==> src/rtl/lsu_pkg.sv <==
// Shared types and helpers for the load/store unit: FSM state encoding,
// byte-enable constants and the read-lane selector.
package lsu_pkg;

  typedef enum logic [1:0] {
    IDLE = 2'd0,
    REQ  = 2'd1,
    WAIT = 2'd2,
    DONE = 2'd3
  } lsu_state_t;

  localparam logic [3:0] BE_WORD  = 4'hF;
  localparam logic [3:0] BE_BYTE0 = 4'h1;

  function automatic logic [7:0] lane_select(input logic [31:0] word, input logic [1:0] lane);
    logic [7:0] sel;
    case (lane)
      2'd0:    sel = word[7:0];
      2'd1:    sel = word[15:8];
      2'd2:    sel = word[23:16];
      default: sel = word[31:24];
    endcase
    return sel;
  endfunction

endpackage

==> src/rtl/load_store_unit_if.sv <==
// Request/response data-memory bus between the load/store unit (master)
// and the data memory (slave).
interface load_store_unit_if;

  logic        mem_req;
  logic        mem_we;
  logic [31:0] mem_addr;
  logic [3:0]  mem_be;
  logic [31:0] mem_wdata;
  logic        mem_ready;
  logic        mem_rvalid;
  logic [31:0] mem_rdata;

  modport master (
    output mem_req, mem_we, mem_addr, mem_be, mem_wdata,
    input  mem_ready, mem_rvalid, mem_rdata
  );

  modport slave (
    input  mem_req, mem_we, mem_addr, mem_be, mem_wdata,
    output mem_ready, mem_rvalid, mem_rdata
  );

endinterface

==> src/rtl/lsu_lane_align.sv <==
// Byte-lane steering: store byte enables and data replication on the way
// out, load lane selection and sign/zero extension on the way back.
module lsu_lane_align
  import lsu_pkg::*;
(
  input  logic        st_bitype,
  input  logic [1:0]  st_offset,
  input  logic [31:0] st_wdata,
  output logic [3:0]  st_be,
  output logic [31:0] st_data,
  input  logic        ld_bitype,
  input  logic        ld_unsign,
  input  logic [1:0]  ld_offset,
  input  logic [31:0] ld_rdata,
  output logic [31:0] ld_data
);

  logic [7:0] ld_byte;

  always_comb begin
    st_be   = BE_WORD;
    st_data = st_wdata;
    if (st_bitype) begin
      st_be   = BE_BYTE0 << st_offset;
      st_data = {4{st_wdata[7:0]}};
    end
  end

  always_comb begin
    ld_byte = lane_select(ld_rdata, ld_offset);
    ld_data = ld_rdata;
    if (ld_bitype) begin
      ld_data = ld_unsign ? {24'h0, ld_byte} : {{24{ld_byte[7]}}, ld_byte};
    end
  end

endmodule

==> src/rtl/load_store_unit.sv <==
// Pipeline-side data-memory initiator: captures one load/store from EX/MEM,
// runs it over the request/response bus and stalls the pipeline until done.
module load_store_unit
  import lsu_pkg::*;
(
  input  logic                      clk,
  input  logic                      rst,
  input  logic                      ex_valid,
  input  logic                      ex_memread,
  input  logic                      ex_memwrite,
  input  logic                      ex_bitype,
  input  logic                      ex_unsign,
  input  logic [31:0]               ex_addr,
  input  logic [31:0]               ex_wdata,
  input  logic [4:0]                ex_rd,
  output logic                      stall,
  load_store_unit_if.master         mem,
  output logic                      wb_valid,
  output logic [4:0]                wb_rd,
  output logic [31:0]               wb_data,
  output logic                      misalign_err
);

  localparam logic [1:0] S_IDLE = IDLE;
  localparam logic [1:0] S_REQ  = REQ;
  localparam logic [1:0] S_WAIT = WAIT;
  localparam logic [1:0] S_DONE = DONE;

  logic [1:0]  state;
  logic [31:0] addr_q;
  logic [31:0] wdata_q;
  logic [3:0]  be_q;
  logic        we_q;
  logic [4:0]  rd_q;
  logic        bitype_q;
  logic        unsign_q;
  logic [1:0]  offset_q;
  logic        misalign_q;
  logic [31:0] wb_data_q;

  logic        access;
  logic        misaligned;
  logic [3:0]  st_be;
  logic [31:0] st_data;
  logic [31:0] ld_data;

  assign access     = ex_valid & (ex_memread | ex_memwrite);
  assign misaligned = ~ex_bitype & (ex_addr[1:0] != 2'b00);

  lsu_lane_align u_lane_align (
    .st_bitype (ex_bitype),
    .st_offset (ex_addr[1:0]),
    .st_wdata  (ex_wdata),
    .st_be     (st_be),
    .st_data   (st_data),
    .ld_bitype (bitype_q),
    .ld_unsign (unsign_q),
    .ld_offset (offset_q),
    .ld_rdata  (mem.mem_rdata),
    .ld_data   (ld_data)
  );

  // Everything the bus needs is captured in IDLE so it stays stable until accepted.
  always_ff @(posedge clk or posedge rst) begin
    if (rst) begin
      state      <= S_IDLE;
      addr_q     <= 32'h0;
      wdata_q    <= 32'h0;
      be_q       <= 4'h0;
      we_q       <= 1'b0;
      rd_q       <= 5'h0;
      bitype_q   <= 1'b0;
      unsign_q   <= 1'b0;
      offset_q   <= 2'b00;
      misalign_q <= 1'b0;
      wb_data_q  <= 32'h0;
    end else begin
      case (state)
        S_IDLE: begin
          if (access) begin
            addr_q     <= {ex_addr[31:2], 2'b00};
            wdata_q    <= st_data;
            be_q       <= st_be;
            we_q       <= ex_memwrite;
            rd_q       <= ex_rd;
            bitype_q   <= ex_bitype;
            unsign_q   <= ex_unsign;
            offset_q   <= ex_addr[1:0];
            misalign_q <= misaligned;
            state      <= misaligned ? S_DONE : S_REQ;
          end
        end
        S_REQ: begin
          if (mem.mem_ready) begin
            state <= we_q ? S_DONE : S_WAIT;
          end
        end
        S_WAIT: begin
          if (mem.mem_rvalid) begin
            wb_data_q <= ld_data;
            state     <= S_DONE;
          end
        end
        default: state <= S_IDLE;
      endcase
    end
  end

  // Request valid is decoded from state so an async reset drops it at once.
  assign mem.mem_req   = (state == S_REQ);
  assign mem.mem_we    = we_q;
  assign mem.mem_addr  = addr_q;
  assign mem.mem_be    = be_q;
  assign mem.mem_wdata = wdata_q;

  assign stall        = access & (state != S_DONE);
  assign wb_valid     = (state == S_DONE) & ~we_q & ~misalign_q;
  assign misalign_err = (state == S_DONE) & misalign_q;
  assign wb_rd        = rd_q;
  assign wb_data      = wb_data_q;

endmodule

==> src/flat_wrapper.sv <==
// flat-port wrapper written by rule: the top's interface ports become plain ports
module load_store_unit_flat import lsu_pkg::*;
  (clk, rst, ex_valid, ex_memread, ex_memwrite, ex_bitype, ex_unsign, ex_addr, ex_wdata, ex_rd, stall, wb_valid, wb_rd, wb_data, misalign_err, mem_mem_req, mem_mem_we, mem_mem_addr, mem_mem_be, mem_mem_wdata, mem_mem_ready, mem_mem_rvalid, mem_mem_rdata);
  load_store_unit_if mem_i ();
  input  logic clk;
  input  logic rst;
  input  logic ex_valid;
  input  logic ex_memread;
  input  logic ex_memwrite;
  input  logic ex_bitype;
  input  logic ex_unsign;
  input  logic [31:0] ex_addr;
  input  logic [31:0] ex_wdata;
  input  logic [4:0] ex_rd;
  output logic stall;
  output logic wb_valid;
  output logic [4:0] wb_rd;
  output logic [31:0] wb_data;
  output logic misalign_err;
  output wire logic [$bits(mem_i.mem_req)-1:0] mem_mem_req;
  output wire logic [$bits(mem_i.mem_we)-1:0] mem_mem_we;
  output wire logic [$bits(mem_i.mem_addr)-1:0] mem_mem_addr;
  output wire logic [$bits(mem_i.mem_be)-1:0] mem_mem_be;
  output wire logic [$bits(mem_i.mem_wdata)-1:0] mem_mem_wdata;
  input wire logic [$bits(mem_i.mem_ready)-1:0] mem_mem_ready;
  input wire logic [$bits(mem_i.mem_rvalid)-1:0] mem_mem_rvalid;
  input wire logic [$bits(mem_i.mem_rdata)-1:0] mem_mem_rdata;
  assign mem_mem_req = mem_i.mem_req;
  assign mem_mem_we = mem_i.mem_we;
  assign mem_mem_addr = mem_i.mem_addr;
  assign mem_mem_be = mem_i.mem_be;
  assign mem_mem_wdata = mem_i.mem_wdata;
  assign mem_i.mem_ready = mem_mem_ready;
  assign mem_i.mem_rvalid = mem_mem_rvalid;
  assign mem_i.mem_rdata = mem_mem_rdata;
  load_store_unit u_core (.clk(clk), .rst(rst), .ex_valid(ex_valid), .ex_memread(ex_memread), .ex_memwrite(ex_memwrite), .ex_bitype(ex_bitype), .ex_unsign(ex_unsign), .ex_addr(ex_addr), .ex_wdata(ex_wdata), .ex_rd(ex_rd), .stall(stall), .mem(mem_i), .wb_valid(wb_valid), .wb_rd(wb_rd), .wb_data(wb_data), .misalign_err(misalign_err));
endmodule
==> config.mk <==
export PLATFORM = ihp-sg13g2
export DESIGN_NAME = load_store_unit_flat
export DESIGN_NICKNAME = d
export VERILOG_FILES = /design/src/rtl/lsu_pkg.sv /design/src/rtl/load_store_unit_if.sv /design/src/rtl/lsu_lane_align.sv /design/src/rtl/load_store_unit.sv /design/src/flat_wrapper.sv
export SDC_FILE = /design/constraint.sdc
export NUM_CORES = 1
export LEC_CHECK = 0
export ABC_AREA = 0
export BUFFER_PORTS_ARGS = -buffer_cell sg13g2_buf_1
export CORE_UTILIZATION = 25
export CTS_CLUSTER_DIAMETER = 40
export DETAILED_ROUTE_END_ITERATION = 10
export RECOVER_POWER = 100
export SLEW_MARGIN = 0
export SYNTH_ARGS = -nofsm -noshare
export SYNTH_HDL_FRONTEND = slang
export SYNTH_SLANG_ARGS = --single-unit
==> constraint.sdc <==
create_clock -name clk -period 4.7 [get_ports clk]
set_clock_uncertainty 0.2 [all_clocks]
set_input_delay 0.705 -clock clk [delete_from_list [all_inputs] [get_ports clk]]
set_output_delay 0.705 -clock clk [all_outputs]
set_load 0.1 [all_outputs]
; ---- After elaboration in Yosys (flattened, before gate mapping)
; Cells that the tools add are included.
[totals]
ff_bits = 111
inputBits = 110
output_inout_bits = 110
elab_cells = 48
[classes]
eq_ne = 9
shift = 1
muxes = 11
bitwise_logic = 10
n_reduce_logical = 6
[ops]
columns = op, n
row1 = 32-bit 2-to-1 mux, 3
row2 = 8-bit one-hot mux with 3 select lines, 1
row3 = 2-bit 2-to-1 mux, 4
row4 = 1-bit AND, 6
row5 = 2-bit == test (second input constant), 3
row6 = 2-bit one-hot mux with 3 select lines, 1
row7 = 2-bit by 1-bit == test with 1-bit output (second input constant), 2
row8 = 2-bit logical NOT, 2
row9 = 4-bit 2-to-1 mux, 1
row10 = 2-bit by 1-bit != test with 1-bit output (second input constant), 2
row11 = 2-bit != test (second input constant), 2
row12 = 2-bit AND reduction, 2
row13 = 1-bit by 2-bit left shift with 4-bit output (first input constant), 1
row14 = 1-bit NOT, 3
row15 = 3-bit AND reduction, 1
row16 = 2-bit nonzero test, 1
row17 = 1-bit 2-to-1 mux, 1
row18 = 1-bit OR, 1

; ---- Depth between registers and ports, before layout
; Gate-level depths: netlist of run 1.
[logic_depth]
depth_word = 5
depth_mapped = 7

; ---- Hierarchy
; From an unflattened synthesis of run 1, not the netlist that was laid out.
[unflattened]
cells_unflattened = 436
hier_area_um2 = 9583.6
[by_module_without_submodules]
columns = mod, n_inst, cells_each, area_each_um2, seq_area_each_um2
row1 = load_store_unit, 1, 254, 7863.6, 5437.8
row2 = lsu_lane_align, 1, 182, 1720.1, 0.0

; ---- Least setup slack after synthesis of run 1
; No wires, ideal clock.
[synth_timing]
kind = in2out
start = input port ex_memread
end = output port stall
arrival_time_ps = 1446
setup_slack_ps = 2349
path_stages = 2
n_path_buf = 0
cell_sequence = o21ai_1 -> nor2b_1
[synth_via]
elab_chain_len = 3
[synth_lines]
columns = item, line_no
row1 = "start, declared", flat_wrapper.sv:8  ; input logic ex_memread;
row2 = 1-bit OR, load_store_unit.sv:47  ; assign access = ex_valid & (ex_memread | ex_memwrite);
row3 = 1-bit AND, load_store_unit.sv:47
row4 = 1-bit AND, load_store_unit.sv:116  ; assign stall = access & (state != S_DONE);
row5 = "end, declared", flat_wrapper.sv:15  ; output logic stall;
; No other way between the ends.

; ---- Worst setup path after layout of run 1
[layout_timing]
start = input port ex_memwrite
end = output port stall
[layout_via]
elab_chain_len = 3
[layout_lines]
columns = item, line_no
row1 = "start, declared", flat_wrapper.sv:9  ; input logic ex_memwrite;
row2 = 1-bit OR, load_store_unit.sv:47
row3 = 1-bit AND, load_store_unit.sv:47
row4 = 1-bit AND, load_store_unit.sv:116
; No other way between the ends.

==> metrics.txt, run 1 <==
# TYPE chip_impl_metric gauge
chip_impl_info{name="status",value="finished with violations"} 1
chip_impl_info{name="failed_checks",value="max-fanout violations"} 1
chip_impl_metric{name="numClockSinks",unit=""} 111
chip_impl_metric{name="yosysWarnings",unit=""} 1
chip_impl_metric{name="chipWidth",unit="µm"} 227
chip_impl_metric{name="site_rows",unit=""} 50
chip_impl_metric{name="timing.final.crit_period",unit="ps"} 2300
chip_impl_metric{name="synthesis.instances",unit=""} 458
chip_impl_metric{name="die-height",unit="µm"} 227
chip_impl_metric{name="number_of_instances_on_the_worst_hold_path",unit=""} 2
chip_impl_metric{name="critical-path-max-stage-delay",unit="ps"} 300
chip_impl_metric{name="insertedDiodeCount",unit=""} 0
chip_impl_metric{name="start_util",unit="%"} 25.5
chip_impl_metric{name="cts_inserted_buffers",unit=""} 17
chip_impl_metric{name="critical_path_peak_fanout",unit=""} 4
chip_impl_metric{name="worst_setup_hold_path_clk_slew",unit="ps"} 30
chip_impl_metric{name="final_layout_size_suffix_gt1_share",unit="%"} 2.37
chip_impl_metric{name="cp_data_required_time",unit="ps"} 3800
chip_impl_metric{name="cts-resized-gates",unit=""} 0
chip_impl_metric{name="clk-insertion-delay-late",unit="ps"} 300
chip_impl_metric{name="globalRoute.totalOverflow",unit=""} 0
chip_impl_info{name="critPathCaptureType",value="primary output"} 1
chip_impl_metric{name="dieArea",unit="µm²"} 51600
chip_impl_metric{name="worst_pin_slew",unit="ps"} 471
chip_impl_info{name="cts_tree",value="built"} 1
chip_impl_metric{name="final.fill_count",unit=""} 2379
chip_impl_info{name="worstPathCellList",value="buf_1 -> o21ai_1 -> nor2b_1 -> buf_1"} 1
chip_impl_info{name="crit_path_start_kind",value="input port"} 1
chip_impl_info{name="crit_path_start",value="ex_memwrite"} 1
chip_impl_info{name="critical_path.top_delay_family",value="buffers and inverters"} 1
chip_impl_metric{name="io_buffers",unit=""} 217
chip_impl_metric{name="htree_num_levels",unit=""} 4
chip_impl_metric{name="area.growth.synth_to_final",unit="%"} 23.8
chip_impl_metric{name="dpl_ws",unit="ps"} 2300
chip_impl_metric{name="grt_max_degree",unit=""} 17
chip_impl_metric{name="max-cap-violations",unit=""} 0
chip_impl_metric{name="antenna_found_initial",unit=""} 0
chip_impl_metric{name="grt_pass1_wl",unit="µm"} 31600
chip_impl_metric{name="reg2regPathDepth",unit=""} 6
chip_impl_metric{name="drt_pass1_iterations",unit=""} 4
chip_impl_metric{name="fmax",unit="GHz"} 0.434
chip_impl_info{name="rsz_0062_raised_after_global_routing",value="false"} 1
chip_impl_metric{name="post-cts-setup-buffers",unit=""} 0
chip_impl_metric{name="power.static_leakage",unit="nW"} 1610
chip_impl_metric{name="max-slew-margin-rel",unit="%"} 81.2
chip_impl_metric{name="crit_buf_inv",unit=""} 2
chip_impl_metric{name="power_density",unit="nW/µm²"} 457
chip_impl_metric{name="maximum_vdd_drop",unit="mV"} 6.15
chip_impl_metric{name="finish.net_count",unit=""} 829
chip_impl_metric{name="number_of_max_fanout_violations_in_the_final_report",unit=""} 1
chip_impl_metric{name="global_route.usage.total",unit="%"} 5.50
chip_impl_metric{name="cts.hold.buffers_added",unit=""} 0
chip_impl_metric{name="final-max-slew-violation-count",unit=""} 0
chip_impl_metric{name="setup_slack",unit="ps"} 2400
chip_impl_metric{name="synth_seq_cells",unit=""} 111
chip_impl_metric{name="yosysUniqueCellTypes",unit=""} 21
chip_impl_info{name="worstReg2RegStart",value="u_core.state[0]"} 1
chip_impl_metric{name="drc",unit=""} 0
chip_impl_metric{name="maximum_count_of_clock_buffers_along_a_single_path",unit=""} 2
chip_impl_metric{name="wirelength",unit="µm"} 21500
chip_impl_metric{name="floorplan.core_area",unit="µm²"} 36200
chip_impl_metric{name="dp_hpwl",unit="µm"} 18100
chip_impl_metric{name="setup_viol",unit=""} 0
chip_impl_metric{name="final_ant_viol_nets",unit=""} 0
chip_impl_metric{name="tns",unit="ps"} 0
chip_impl_metric{name="finalHoldViolCount",unit=""} 0
chip_impl_info{name="hp-start",value="u_core.wb_data[3]"} 1
chip_impl_info{name="worstHoldPathType",value="reg2reg"} 1
chip_impl_metric{name="cp_data_arrival_time",unit="ps"} 1400
chip_impl_metric{name="drt_iter0_markers",unit=""} 221
chip_impl_info{name="setup.worst_path.class",value="in2out"} 1
chip_impl_metric{name="syn_area_per_cell",unit="µm²"} 20.2
chip_impl_metric{name="ios",unit=""} 220
chip_impl_metric{name="finalWeightedCongestion",unit=""} 0.566
chip_impl_info{name="cell_with_the_biggest_individual_delay_on_the_critical_path",value="buf_1"} 1
chip_impl_metric{name="synth.yosys.seq_area_share",unit="%"} 58.9
chip_impl_metric{name="vias_per_cell",unit=""} 5.67
chip_impl_metric{name="synth_area",unit="µm²"} 9240
chip_impl_info{name="cts-root-buf",value="buf_8"} 1
chip_impl_metric{name="seq_area",unit="µm²"} 5440
chip_impl_info{name="reg2reg_to",value="u_core.mem.mem_wdata[1]"} 1
chip_impl_metric{name="multi_input_area",unit="µm²"} 2980
chip_impl_metric{name="vias",unit=""} 4071
chip_impl_info{name="cp_common_cell",value="buf_1"} 1
chip_impl_metric{name="nWellTaps",unit=""} 0
chip_impl_metric{name="reg2reg_setup_slack",unit="ps"} 2880
chip_impl_metric{name="drt-wirelength-per-cell",unit="µm"} 29.9
chip_impl_metric{name="grt_pass1_vias",unit=""} 4391
chip_impl_metric{name="post-route-period-util",unit="%"} 49.0
chip_impl_info{name="timing.hold.worst_endpoint",value="u_core.wb_data[3]"} 1
chip_impl_metric{name="whs",unit="ps"} 95.0
[flip-flops by register name, indices dropped and copies added (netlist names)]
name and flops:
u_core.offset_q 2, u_core.misalign_q 1, u_core.wb_rd 5, u_core.bitype_q 1, u_core.unsign_q 1, u_core.mem.mem_be 4, u_core.mem.mem_wdata 32, u_core.wb_data 32
u_core.mem.mem_we 1, u_core.state 2, u_core.mem.mem_addr 30
[layout by cell type (no fill, tap or decap), drive strengths merged, types with 7 or more instances in the layout]
cell type,netlist,final
a21oi,90,90
a22oi,32,32
buf,39,297
dfrbpq,111,111
inv,39,40
mux2,58,58
nand2,7,7
nor2,31,31
nor2b,26,26
o21ai,18,18
[routing by layer]
layer / routed length (µm) / vias to the layer above / track usage (%) / share of wire (%)
Metal3: 10400 / 34 / 9.52 / 48
Metal4: 136 / 0 / 0 / 0.63
Metal1: - / 2176 / - / -
Metal2: 10900 / 1861 / 12.7 / 51
Metal5: 0 / - / 0 / 0
[worst register-to-register path: stages (launching register included)]
cell	delay [ps]
dfrbpq_1	230
nor3_1	370
buf_1	240
buf_1	150
buf_1	170
buf_1	170
mux2_1	180
[cell type report]
class / instances / area share (%)
clock buffers: 17 / 6.55
clock inverters: 1 / 0.0476
inverters: 39 / 1.86
multi-input cells: 268 / 26.1
flip-flops and latches: 111 / 47.6
tie cells: 2 / 0.127
repair buffers: 280 / 17.8
[cells in the mapped netlist]
cell      number  area (µm²)
a21oi_1       90         816
a22oi_1       32         347
and3_1         1        12.7
buf_1         11        79.8
buf_16         2        90.7
buf_2          7        63.5
buf_4         10         145
buf_8          9         212
dfrbpq_1     111        5440
inv_1         39         212
mux2_1        58        1050
mux4_1         1        38.1
nand2_1        7        50.8
nand3b_1       1        12.7
nor2_1        31         225
nor2b_1       26         236
nor3_1         1        9.07
nor3_2         1        16.3
o21ai_1       18         163
or2_1          1        9.07
tielo          1        7.26
[cell families (layout without fill, tap and decap cells)]
group | Yosys count | count (layout) | share of synthesized area (%)
AO/OA/AOI/OAI | 140 | 140 | 14.4
flip-flops | 111 | 111 | 58.9
buffers and inverters | 78 | 337 | 8.70
AND/OR/NAND/NOR | 69 | 69 | 6.19
multiplexers | 59 | 59 | 11.8
other | 1 | 2 | 0.0786
[through the flow]
| stage | total power, mW | area [µm²] | cells | utilization, % |
|---|---|---|---|---|
| 6_report | 5.22 | 11400 | 718 | 31.6 |
| 5_1_grt | 5.42 | 11400 | 718 | 31.6 |
| 4_1_cts | 5.26 | 11400 | 718 | 31.6 |
| 3_5_place_dp | 4.48 | 10700 | 700 | 29.5 |
| 2_1_floorplan | 4.12 | 9250 | 459 | - |
| 3_3_place_gp | 4.47 | 10700 | 700 | 29.5 |
[how the worst max path moves through the flow]
stage	cells past startpoint	to	slack, ps
6_report	4	stall	2400
5_1_grt	8	u_core.mem.mem_wdata[1]	2270
4_1_cts	4	stall	2370
3_5_place_dp	8	u_core.mem.mem_wdata[1]	2300
3_3_place_gp	7	u_core.mem.mem_wdata[20]	2340
2_1_floorplan	1	u_core.bitype_q	1680
[power by group]
group | switching [mW] | internal [mW]
Clock | 0.266 | 0.511
Sequential | 0.168 | 1.90
Combinational | 1.93 | 0.446
Total | 2.37 | 2.86
Note: power is estimated with default switching activity, not from simulation.
==> run 2, diff against run 1 <==
ABC_AREA = 1   (was 0)
clock period = 1.95 ns   (was 4.7 ns; I/O delays follow)
==> run 2 against run 1 <==
- core utilization rose by 2.1 points
- synthesized cell count grew 7.0%
- the flow still finishes with violations (max-fanout violations)
- final cell count grew 12%
- critical endpoint unchanged
- area after synthesis rose by 2.3%
- sequential power up 140%
- clock-buffer cell count did not move
- sequential cell count is the same
- clock power is 140% higher
- combinational power increased to 2.5 times the previous value
- largest cell class unchanged
- total power rose by 150%
- design area up 10%
- sequential share of layout area is 4.4 points lower
==> metrics.txt, run 2 <==
# TYPE chip_impl_metric gauge
chip_impl_info{name="status",value="finished with violations"} 1
chip_impl_info{name="failed_checks",value="max-fanout violations"} 1
chip_impl_metric{name="area.growth.synth_to_final",unit="%"} 33.4
chip_impl_metric{name="power.static_leakage",unit="nW"} 1630
chip_impl_metric{name="cts-resized-gates",unit=""} 0
chip_impl_metric{name="post-route-period-util",unit="%"} 90.3
chip_impl_metric{name="nWellTaps",unit=""} 0
chip_impl_metric{name="clk-insertion-delay-late",unit="ps"} 290
chip_impl_metric{name="dieArea",unit="µm²"} 52600
chip_impl_metric{name="antenna_found_initial",unit=""} 0
chip_impl_info{name="grt.busiest_layer",value="Metal2"} 1
chip_impl_metric{name="vias_per_cell",unit=""} 5.42
chip_impl_metric{name="postPlaceCellArea",unit="µm²"} 11100
chip_impl_metric{name="floorplan.core_area",unit="µm²"} 37400
chip_impl_metric{name="finalHoldViolCount",unit=""} 0
chip_impl_metric{name="global_route.usage.total",unit="%"} 6.10
chip_impl_metric{name="worst-path-stages",unit=""} 6
chip_impl_info{name="worstHoldPathType",value="in2reg"} 1
chip_impl_info{name="setup.worst_path.class",value="in2out"} 1
chip_impl_metric{name="drt-wirelength-per-cell",unit="µm"} 30.1
chip_impl_info{name="layout_commonest_cell",value="buf_1"} 1
chip_impl_metric{name="chipWidth",unit="µm"} 229
chip_impl_info{name="synth_area_leader_cell",value="dfrbpq_1"} 1
chip_impl_metric{name="htree_num_levels",unit=""} 4
chip_impl_metric{name="crit_buf_inv",unit=""} 3
chip_impl_metric{name="yosysUniqueCellTypes",unit=""} 27
chip_impl_info{name="most-common-layout-cells",value="buf_1 (276), dfrbpq_1 (111), nand2_1 (78)"} 1
chip_impl_metric{name="io_buffers",unit=""} 217
chip_impl_metric{name="final-max-slew-violation-count",unit=""} 0
chip_impl_metric{name="cts_inserted_buffers",unit=""} 17
chip_impl_metric{name="grt_pass1_wl",unit="µm"} 35900
chip_impl_info{name="critPathCaptureType",value="primary output"} 1
chip_impl_metric{name="cp_data_arrival_time",unit="ps"} 1270
chip_impl_metric{name="timing.final.crit_period",unit="ps"} 1760
chip_impl_metric{name="grt_pass1_vias",unit=""} 4773
chip_impl_info{name="cell_with_the_biggest_individual_delay_on_the_critical_path",value="dlygate4sd3_1"} 1
chip_impl_metric{name="cp_data_required_time",unit="ps"} 1460
chip_impl_metric{name="ios",unit=""} 220
chip_impl_metric{name="post-cts-setup-buffers",unit=""} 0
chip_impl_metric{name="dp_hpwl",unit="µm"} 19500
chip_impl_metric{name="max-slew-margin-rel",unit="%"} 81.3
chip_impl_metric{name="setup_viol",unit=""} 0
chip_impl_metric{name="synth.top_cell.area_share",unit="%"} 57.5
chip_impl_info{name="rsz_0062_raised_after_global_routing",value="false"} 1
chip_impl_metric{name="grt_use_metal4",unit="%"} 0.0415
chip_impl_info{name="worstPathCellList",value="dlygate4sd3_1 -> buf_1 -> nor2_1 -> nor2b_1 -> and2_1 -> buf_2"} 1
chip_impl_metric{name="insertedDiodeCount",unit=""} 0
chip_impl_metric{name="synth.yosys.seq_area_share",unit="%"} 57.5
chip_impl_metric{name="worst_pin_slew",unit="ps"} 468
chip_impl_info{name="crit_path_start_kind",value="input port"} 1
chip_impl_metric{name="globalRoute.totalOverflow",unit=""} 0
chip_impl_info{name="cts_tree",value="built"} 1
chip_impl_metric{name="tns",unit="ps"} 0
chip_impl_metric{name="vias",unit=""} 4360
chip_impl_metric{name="numClockSinks",unit=""} 111
chip_impl_metric{name="synth_seq_cells",unit=""} 111
chip_impl_metric{name="maximum_vdd_drop",unit="mV"} 21.1
chip_impl_metric{name="number_of_max_fanout_violations_in_the_final_report",unit=""} 1
chip_impl_metric{name="grt_util_metal3",unit="%"} 10.6
chip_impl_metric{name="grt_max_degree",unit=""} 17
chip_impl_metric{name="critical-path-max-stage-delay",unit="ps"} 340
chip_impl_metric{name="drc",unit=""} 0
chip_impl_info{name="yosys-top-cells-count",value="dfrbpq_1 (111), nand2_1 (77), a21oi_1 (56)"} 1
chip_impl_metric{name="final.fill_count",unit=""} 2394
chip_impl_metric{name="use_metal2",unit="%"} 14.1
chip_impl_info{name="synthFlopType",value="dfrbpq_1"} 1
chip_impl_metric{name="maximum_count_of_clock_buffers_along_a_single_path",unit=""} 2
chip_impl_metric{name="start_util",unit="%"} 25.3
chip_impl_metric{name="synthesis.instances",unit=""} 490
chip_impl_metric{name="syn_area_per_cell",unit="µm²"} 19.3
chip_impl_metric{name="yosysWarnings",unit=""} 1
chip_impl_metric{name="fmax",unit="GHz"} 0.568
chip_impl_metric{name="number_of_instances_on_the_worst_hold_path",unit=""} 2
chip_impl_metric{name="finish.net_count",unit=""} 915
chip_impl_info{name="post_synth_main_area_contributors",value="dfrbpq_1 (58%), mux2_1 (8.6%), nand2_1 (5.9%)"} 1
chip_impl_metric{name="final_ant_viol_nets",unit=""} 0
chip_impl_metric{name="drt_iter0_markers",unit=""} 119
chip_impl_metric{name="site_rows",unit=""} 51
chip_impl_metric{name="max-cap-violations",unit=""} 0
chip_impl_metric{name="synth_area",unit="µm²"} 9450
chip_impl_metric{name="reg2regPathDepth",unit=""} 7
chip_impl_metric{name="wirelength",unit="µm"} 24200
chip_impl_metric{name="drt_pass1_iterations",unit=""} 4
chip_impl_metric{name="worst_setup_hold_path_clk_slew",unit="ps"} 30
chip_impl_info{name="cts-root-buf",value="buf_8"} 1
chip_impl_metric{name="final_cell_area",unit="µm²"} 12600
chip_impl_metric{name="power_density",unit="nW/µm²"} 1020
chip_impl_metric{name="die-height",unit="µm"} 229
chip_impl_metric{name="finalWeightedCongestion",unit=""} 0.593
chip_impl_info{name="critical_path.top_delay_family",value="buffers and inverters"} 1
chip_impl_metric{name="critical_path_peak_fanout",unit=""} 3
chip_impl_info{name="post-synth-top-count-cell",value="dfrbpq_1"} 1
chip_impl_metric{name="final_layout_size_suffix_gt1_share",unit="%"} 6.59
run 2: final timing paths:
| check | endpoint | start | slack [ps] |
|---|---|---|---|
| max in group asynchronous | u_core.wb_rd[1] | rst | 870 |
| hold reg to reg | u_core.mem.mem_be[1] | u_core.mem.mem_be[1] | 100 |
| setup / recovery | stall | ex_memwrite | 190 |
| setup reg to reg | u_core.wb_data[8] | u_core.offset_q[1] | 250 |
| hold / removal | u_core.mem.mem_wdata[5] | ex_wdata[5] | 20 |
| min in group asynchronous | u_core.mem.mem_wdata[24] | rst | 360 |
run 2: metrics by stage:
| step | power (mW) | util [%] | hold WS, ps | setup WS, ps | cells |
|---|---|---|---|---|---|
| 2_1_floorplan | 9.99 | - | 76.5 | 28.8 | 491 |
| 3_3_place_gp | 10.9 | 29.7 | 84.4 | 352 | 736 |
| 3_5_place_dp | 11.0 | 29.7 | 87.1 | 335 | 736 |
| 4_1_cts | 13.0 | 33.8 | 0.0346 | 204 | 802 |
| 5_1_grt | 13.3 | 33.7 | 2.06 | 118 | 804 |
| 6_report | 12.8 | 33.7 | 19.0 | 189 | 804 |
run 2: kinds of logic (layout without fill, tap and decap cells):
family                 count (synthesis)  in the layout  share of synthesized area [%]
other                                  1              2                         0.0768
AND/OR/NAND/NOR                      180            180                           17.4
multiplexers                          45             45                           8.64
buffers and inverters                 54            367                           5.61
AO/OA/AOI/OAI                         99             99                           10.7
flip-flops                           111            111                           57.5
run 2: final cells by class:
cell class	count	area (µm²)	area share [%]
Clock buffer	17	749	5.95
Multi-Input combinational cell	324	3420	27.1
Timing Repair Buffer	327	2830	22.4
Clock inverter	1	5.44	0.0432
Sequential cell	111	5440	43.1
Tie cell	2	14.5	0.115
Inverter	22	147	1.17
run 2: power breakdown:
group	internal, mW	switching, mW
combinational	1.31	4.64
clock	1.23	0.648
sequential	4.58	0.394
run 2: what timing repair did:
action / 4_1_cts / 5_1_grt
hold buffers: 48 / 2
endpoints found under the hold margin: 48 / 2
endpoints found under the setup margin: 0 / 0
run 2: routing by layer:
| metal | wire length (µm) | part of all wire, % | vias up |
|---|---|---|---|
| Metal5 | 0 | 0 | - |
| Metal4 | 325 | 1.3 | 2 |
| Metal2 | 12300 | 51 | 1977 |
| Metal3 | 11600 | 48 | 37 |
| Metal1 | - | - | 2344 |
==> run 3, diff against run 2 <==
CORE_ASPECT_RATIO = 1.25   (was default)
==> run 3 against run 2 <==
- the run still ends with max-fanout violations unresolved
- clock power about the same
- global-route usage increased by 0.077 points
- critical path depth unchanged
- die area increased by 0.16%
- sequential share of layout area decreased by 0.36 points
- wire length increased by 0.90%
- maximum frequency decreased by 3.6%
- first-iteration DRC count increased by 49%
- non-clock buffer count increased by 5
- total power increased by 0.21%
- core utilization increased by 0.33 points
- largest cell class unchanged
==> metrics.txt, run 3 (synthesis gave the netlist of run 2 again) <==
# TYPE chip_impl_metric gauge
chip_impl_metric{name="route.layer.metal2.wl",unit="µm"} 13400
chip_impl_info{name="crit_path_start_kind",value="input port"} 1
chip_impl_metric{name="final_layout_size_suffix_gt1_share",unit="%"} 7.29
chip_impl_metric{name="grt_pass1_wl",unit="µm"} 36200
chip_impl_metric{name="setup_viol",unit=""} 0
chip_impl_metric{name="number_of_instances_on_the_worst_hold_path",unit=""} 3
chip_impl_info{name="setup.worst_path.class",value="in2out"} 1
chip_impl_metric{name="start_util",unit="%"} 25.3
chip_impl_metric{name="total_power",unit="mW"} 12.8
chip_impl_metric{name="global_route.usage.total",unit="%"} 6.18
chip_impl_metric{name="critical_path_peak_fanout",unit=""} 3
chip_impl_metric{name="ios",unit=""} 220
chip_impl_metric{name="vias",unit=""} 4411
chip_impl_metric{name="tns",unit="ps"} 0
chip_impl_metric{name="htree_num_levels",unit=""} 4
chip_impl_info{name="cts_tree",value="built"} 1
chip_impl_metric{name="power.switching",unit="mW"} 5.69
chip_impl_metric{name="fmax",unit="GHz"} 0.547
chip_impl_metric{name="worst_pin_slew",unit="ps"} 482
chip_impl_metric{name="dp_hpwl",unit="µm"} 19800
chip_impl_metric{name="nWellTaps",unit=""} 0
chip_impl_metric{name="dieArea",unit="µm²"} 52700
chip_impl_metric{name="wirelength",unit="µm"} 24500
chip_impl_metric{name="intPower",unit="mW"} 7.13
chip_impl_info{name="status",value="finished with violations"} 1
chip_impl_metric{name="reg2regPathDepth",unit=""} 8
chip_impl_info{name="most-common-layout-cells",value="buf_1 (277), dfrbpq_1 (111), nand2_1 (78)"} 1
chip_impl_metric{name="maximum_count_of_clock_buffers_along_a_single_path",unit=""} 2
chip_impl_metric{name="timing.final.crit_period",unit="ps"} 1830
chip_impl_info{name="reg2reg_to",value="u_core.wb_data[25]"} 1
chip_impl_metric{name="final-max-slew-violation-count",unit=""} 0
chip_impl_info{name="layout_commonest_cell",value="buf_1"} 1
chip_impl_metric{name="final_ant_viol_nets",unit=""} 0
chip_impl_info{name="rsz_0062_raised_after_global_routing",value="false"} 1
chip_impl_metric{name="dr_wl_metal4",unit="µm"} 231
chip_impl_metric{name="setup_slack",unit="ps"} 123
chip_impl_metric{name="insertedDiodeCount",unit=""} 0
chip_impl_info{name="cts-root-buf",value="buf_8"} 1
chip_impl_info{name="hp-start",value="mem_mem_rdata[2]"} 1
chip_impl_metric{name="reg2reg_setup_slack",unit="ps"} 230
chip_impl_metric{name="grt_max_degree",unit=""} 17
chip_impl_metric{name="cp_data_required_time",unit="ps"} 1460
chip_impl_metric{name="cp_data_arrival_time",unit="ps"} 1330
chip_impl_metric{name="pwr-share-seq",unit="%"} 38.7
chip_impl_metric{name="chipWidth",unit="µm"} 209
chip_impl_metric{name="antenna_found_initial",unit=""} 0
chip_impl_metric{name="max-slew-margin-rel",unit="%"} 80.8
chip_impl_metric{name="clk-insertion-delay-late",unit="ps"} 300
chip_impl_metric{name="postPlaceCellArea",unit="µm²"} 11200
chip_impl_metric{name="layout.core_utilization",unit="%"} 34.0
chip_impl_info{name="timing.hold.worst_endpoint",value="u_core.wb_data[2]"} 1
chip_impl_metric{name="die-height",unit="µm"} 252
chip_impl_metric{name="io_buffers",unit=""} 217
chip_impl_info{name="worstReg2RegStart",value="u_core.offset_q[0]"} 1
chip_impl_metric{name="grt_pass1_vias",unit=""} 4862
chip_impl_info{name="failed_checks",value="max-fanout violations"} 1
chip_impl_metric{name="floorplan.core_area",unit="µm²"} 37300
chip_impl_metric{name="globalRoute.totalOverflow",unit=""} 0
chip_impl_info{name="worstHoldPathType",value="in2reg"} 1
chip_impl_metric{name="vias_per_cell",unit=""} 5.45
chip_impl_info{name="critPathCaptureType",value="primary output"} 1
chip_impl_metric{name="dpl_ws",unit="ps"} 280
chip_impl_metric{name="cts-resized-gates",unit=""} 0
chip_impl_metric{name="drc",unit=""} 0
chip_impl_metric{name="finish.net_count",unit=""} 920
chip_impl_metric{name="drt_iter0_markers",unit=""} 177
chip_impl_metric{name="cts.hold.buffers_added",unit=""} 54
chip_impl_metric{name="drt-wirelength-per-cell",unit="µm"} 30.2
chip_impl_metric{name="power_density",unit="nW/µm²"} 1010
chip_impl_metric{name="power.share.clock",unit="%"} 14.7
chip_impl_metric{name="power.static_leakage",unit="nW"} 1620
chip_impl_metric{name="final_cell_area",unit="µm²"} 12700
chip_impl_metric{name="post-route-period-util",unit="%"} 93.7
chip_impl_metric{name="maximum_vdd_drop",unit="mV"} 12.2
chip_impl_metric{name="seq_area",unit="µm²"} 5440
chip_impl_metric{name="finalHoldViolCount",unit=""} 0
chip_impl_metric{name="area.growth.synth_to_final",unit="%"} 34.5
chip_impl_metric{name="multi_input_area",unit="µm²"} 3450
chip_impl_metric{name="switching_share",unit="%"} 44.4
chip_impl_metric{name="metal3RoutedLength",unit="µm"} 10800
chip_impl_metric{name="finalWeightedCongestion",unit=""} 0.564
chip_impl_metric{name="number_of_max_fanout_violations_in_the_final_report",unit=""} 1
chip_impl_metric{name="drt_pass1_iterations",unit=""} 4
chip_impl_metric{name="worst_setup_hold_path_clk_slew",unit="ps"} 30
chip_impl_metric{name="max-cap-violations",unit=""} 0
chip_impl_metric{name="final.fill_count",unit=""} 2423
chip_impl_metric{name="numClockSinks",unit=""} 111
chip_impl_metric{name="cts_inserted_buffers",unit=""} 17
chip_impl_metric{name="post-cts-setup-buffers",unit=""} 0
chip_impl_metric{name="site_rows",unit=""} 57
chip_impl_metric{name="combPwrFrac",unit="%"} 46.6
[run 3: worst max-delay path, cell delays in order]
cell           delay [ps]
dlygate4sd3_1         350
buf_1                  80
nor2_1                 40
nor2b_1               110
and2_1                110
buf_1                 350
[run 3: power by group through the flow]
stage | sequential [mW] | combinational (mW) | clock, mW
4_1_cts | 4.98 | 6.08 | 1.94
6_report | 4.96 | 5.98 | 1.88
5_1_grt | 5.06 | 6.23 | 2.02
2_1_floorplan | 8.39 | 1.59 | 0
3_3_place_gp | 5.00 | 5.98 | 0
3_5_place_dp | 4.99 | 6.01 | 0
[run 3: layout make-up]
cell class,count,area share [%]
clock buffers,17,5.90
flip-flops and latches,111,42.8
inverters,22,1.16
multi-input cells,324,27.1
repair buffers,332,22.9
tie cells,2,0.114
clock inverters,1,0.0428
[run 3: layer usage]
layer,vias to the layer above,share of wire [%],GRT usage (%)
Metal1,2349,-,-
Metal2,2020,55,15.7
Metal3,42,44,9.71
Metal4,0,0.94,0
Metal5,-,0,0
[run 3: worst max-delay path by stage]
stage,start,endpoint,slack [ps],cells past startpoint
after floorplan,u_core.mem.mem_we,wb_valid,30,1
after global placement,ex_memwrite,u_core.mem.mem_be[0],420,8
after detailed placement,mem_mem_rdata[31],u_core.wb_data[8],280,9
after CTS,ex_memwrite,stall,120,6
after global routing,ex_memwrite,u_core.mem.mem_addr[7],70,9
final,ex_memwrite,stall,120,6
[run 3: per-stage QoR]
step,std cells,hold slack [ps]
6_report,809,27.1
4_1_cts,809,2.50
3_3_place_gp,735,83.7
3_5_place_dp,737,87.9
2_1_floorplan,491,76.5
5_1_grt,809,5.23
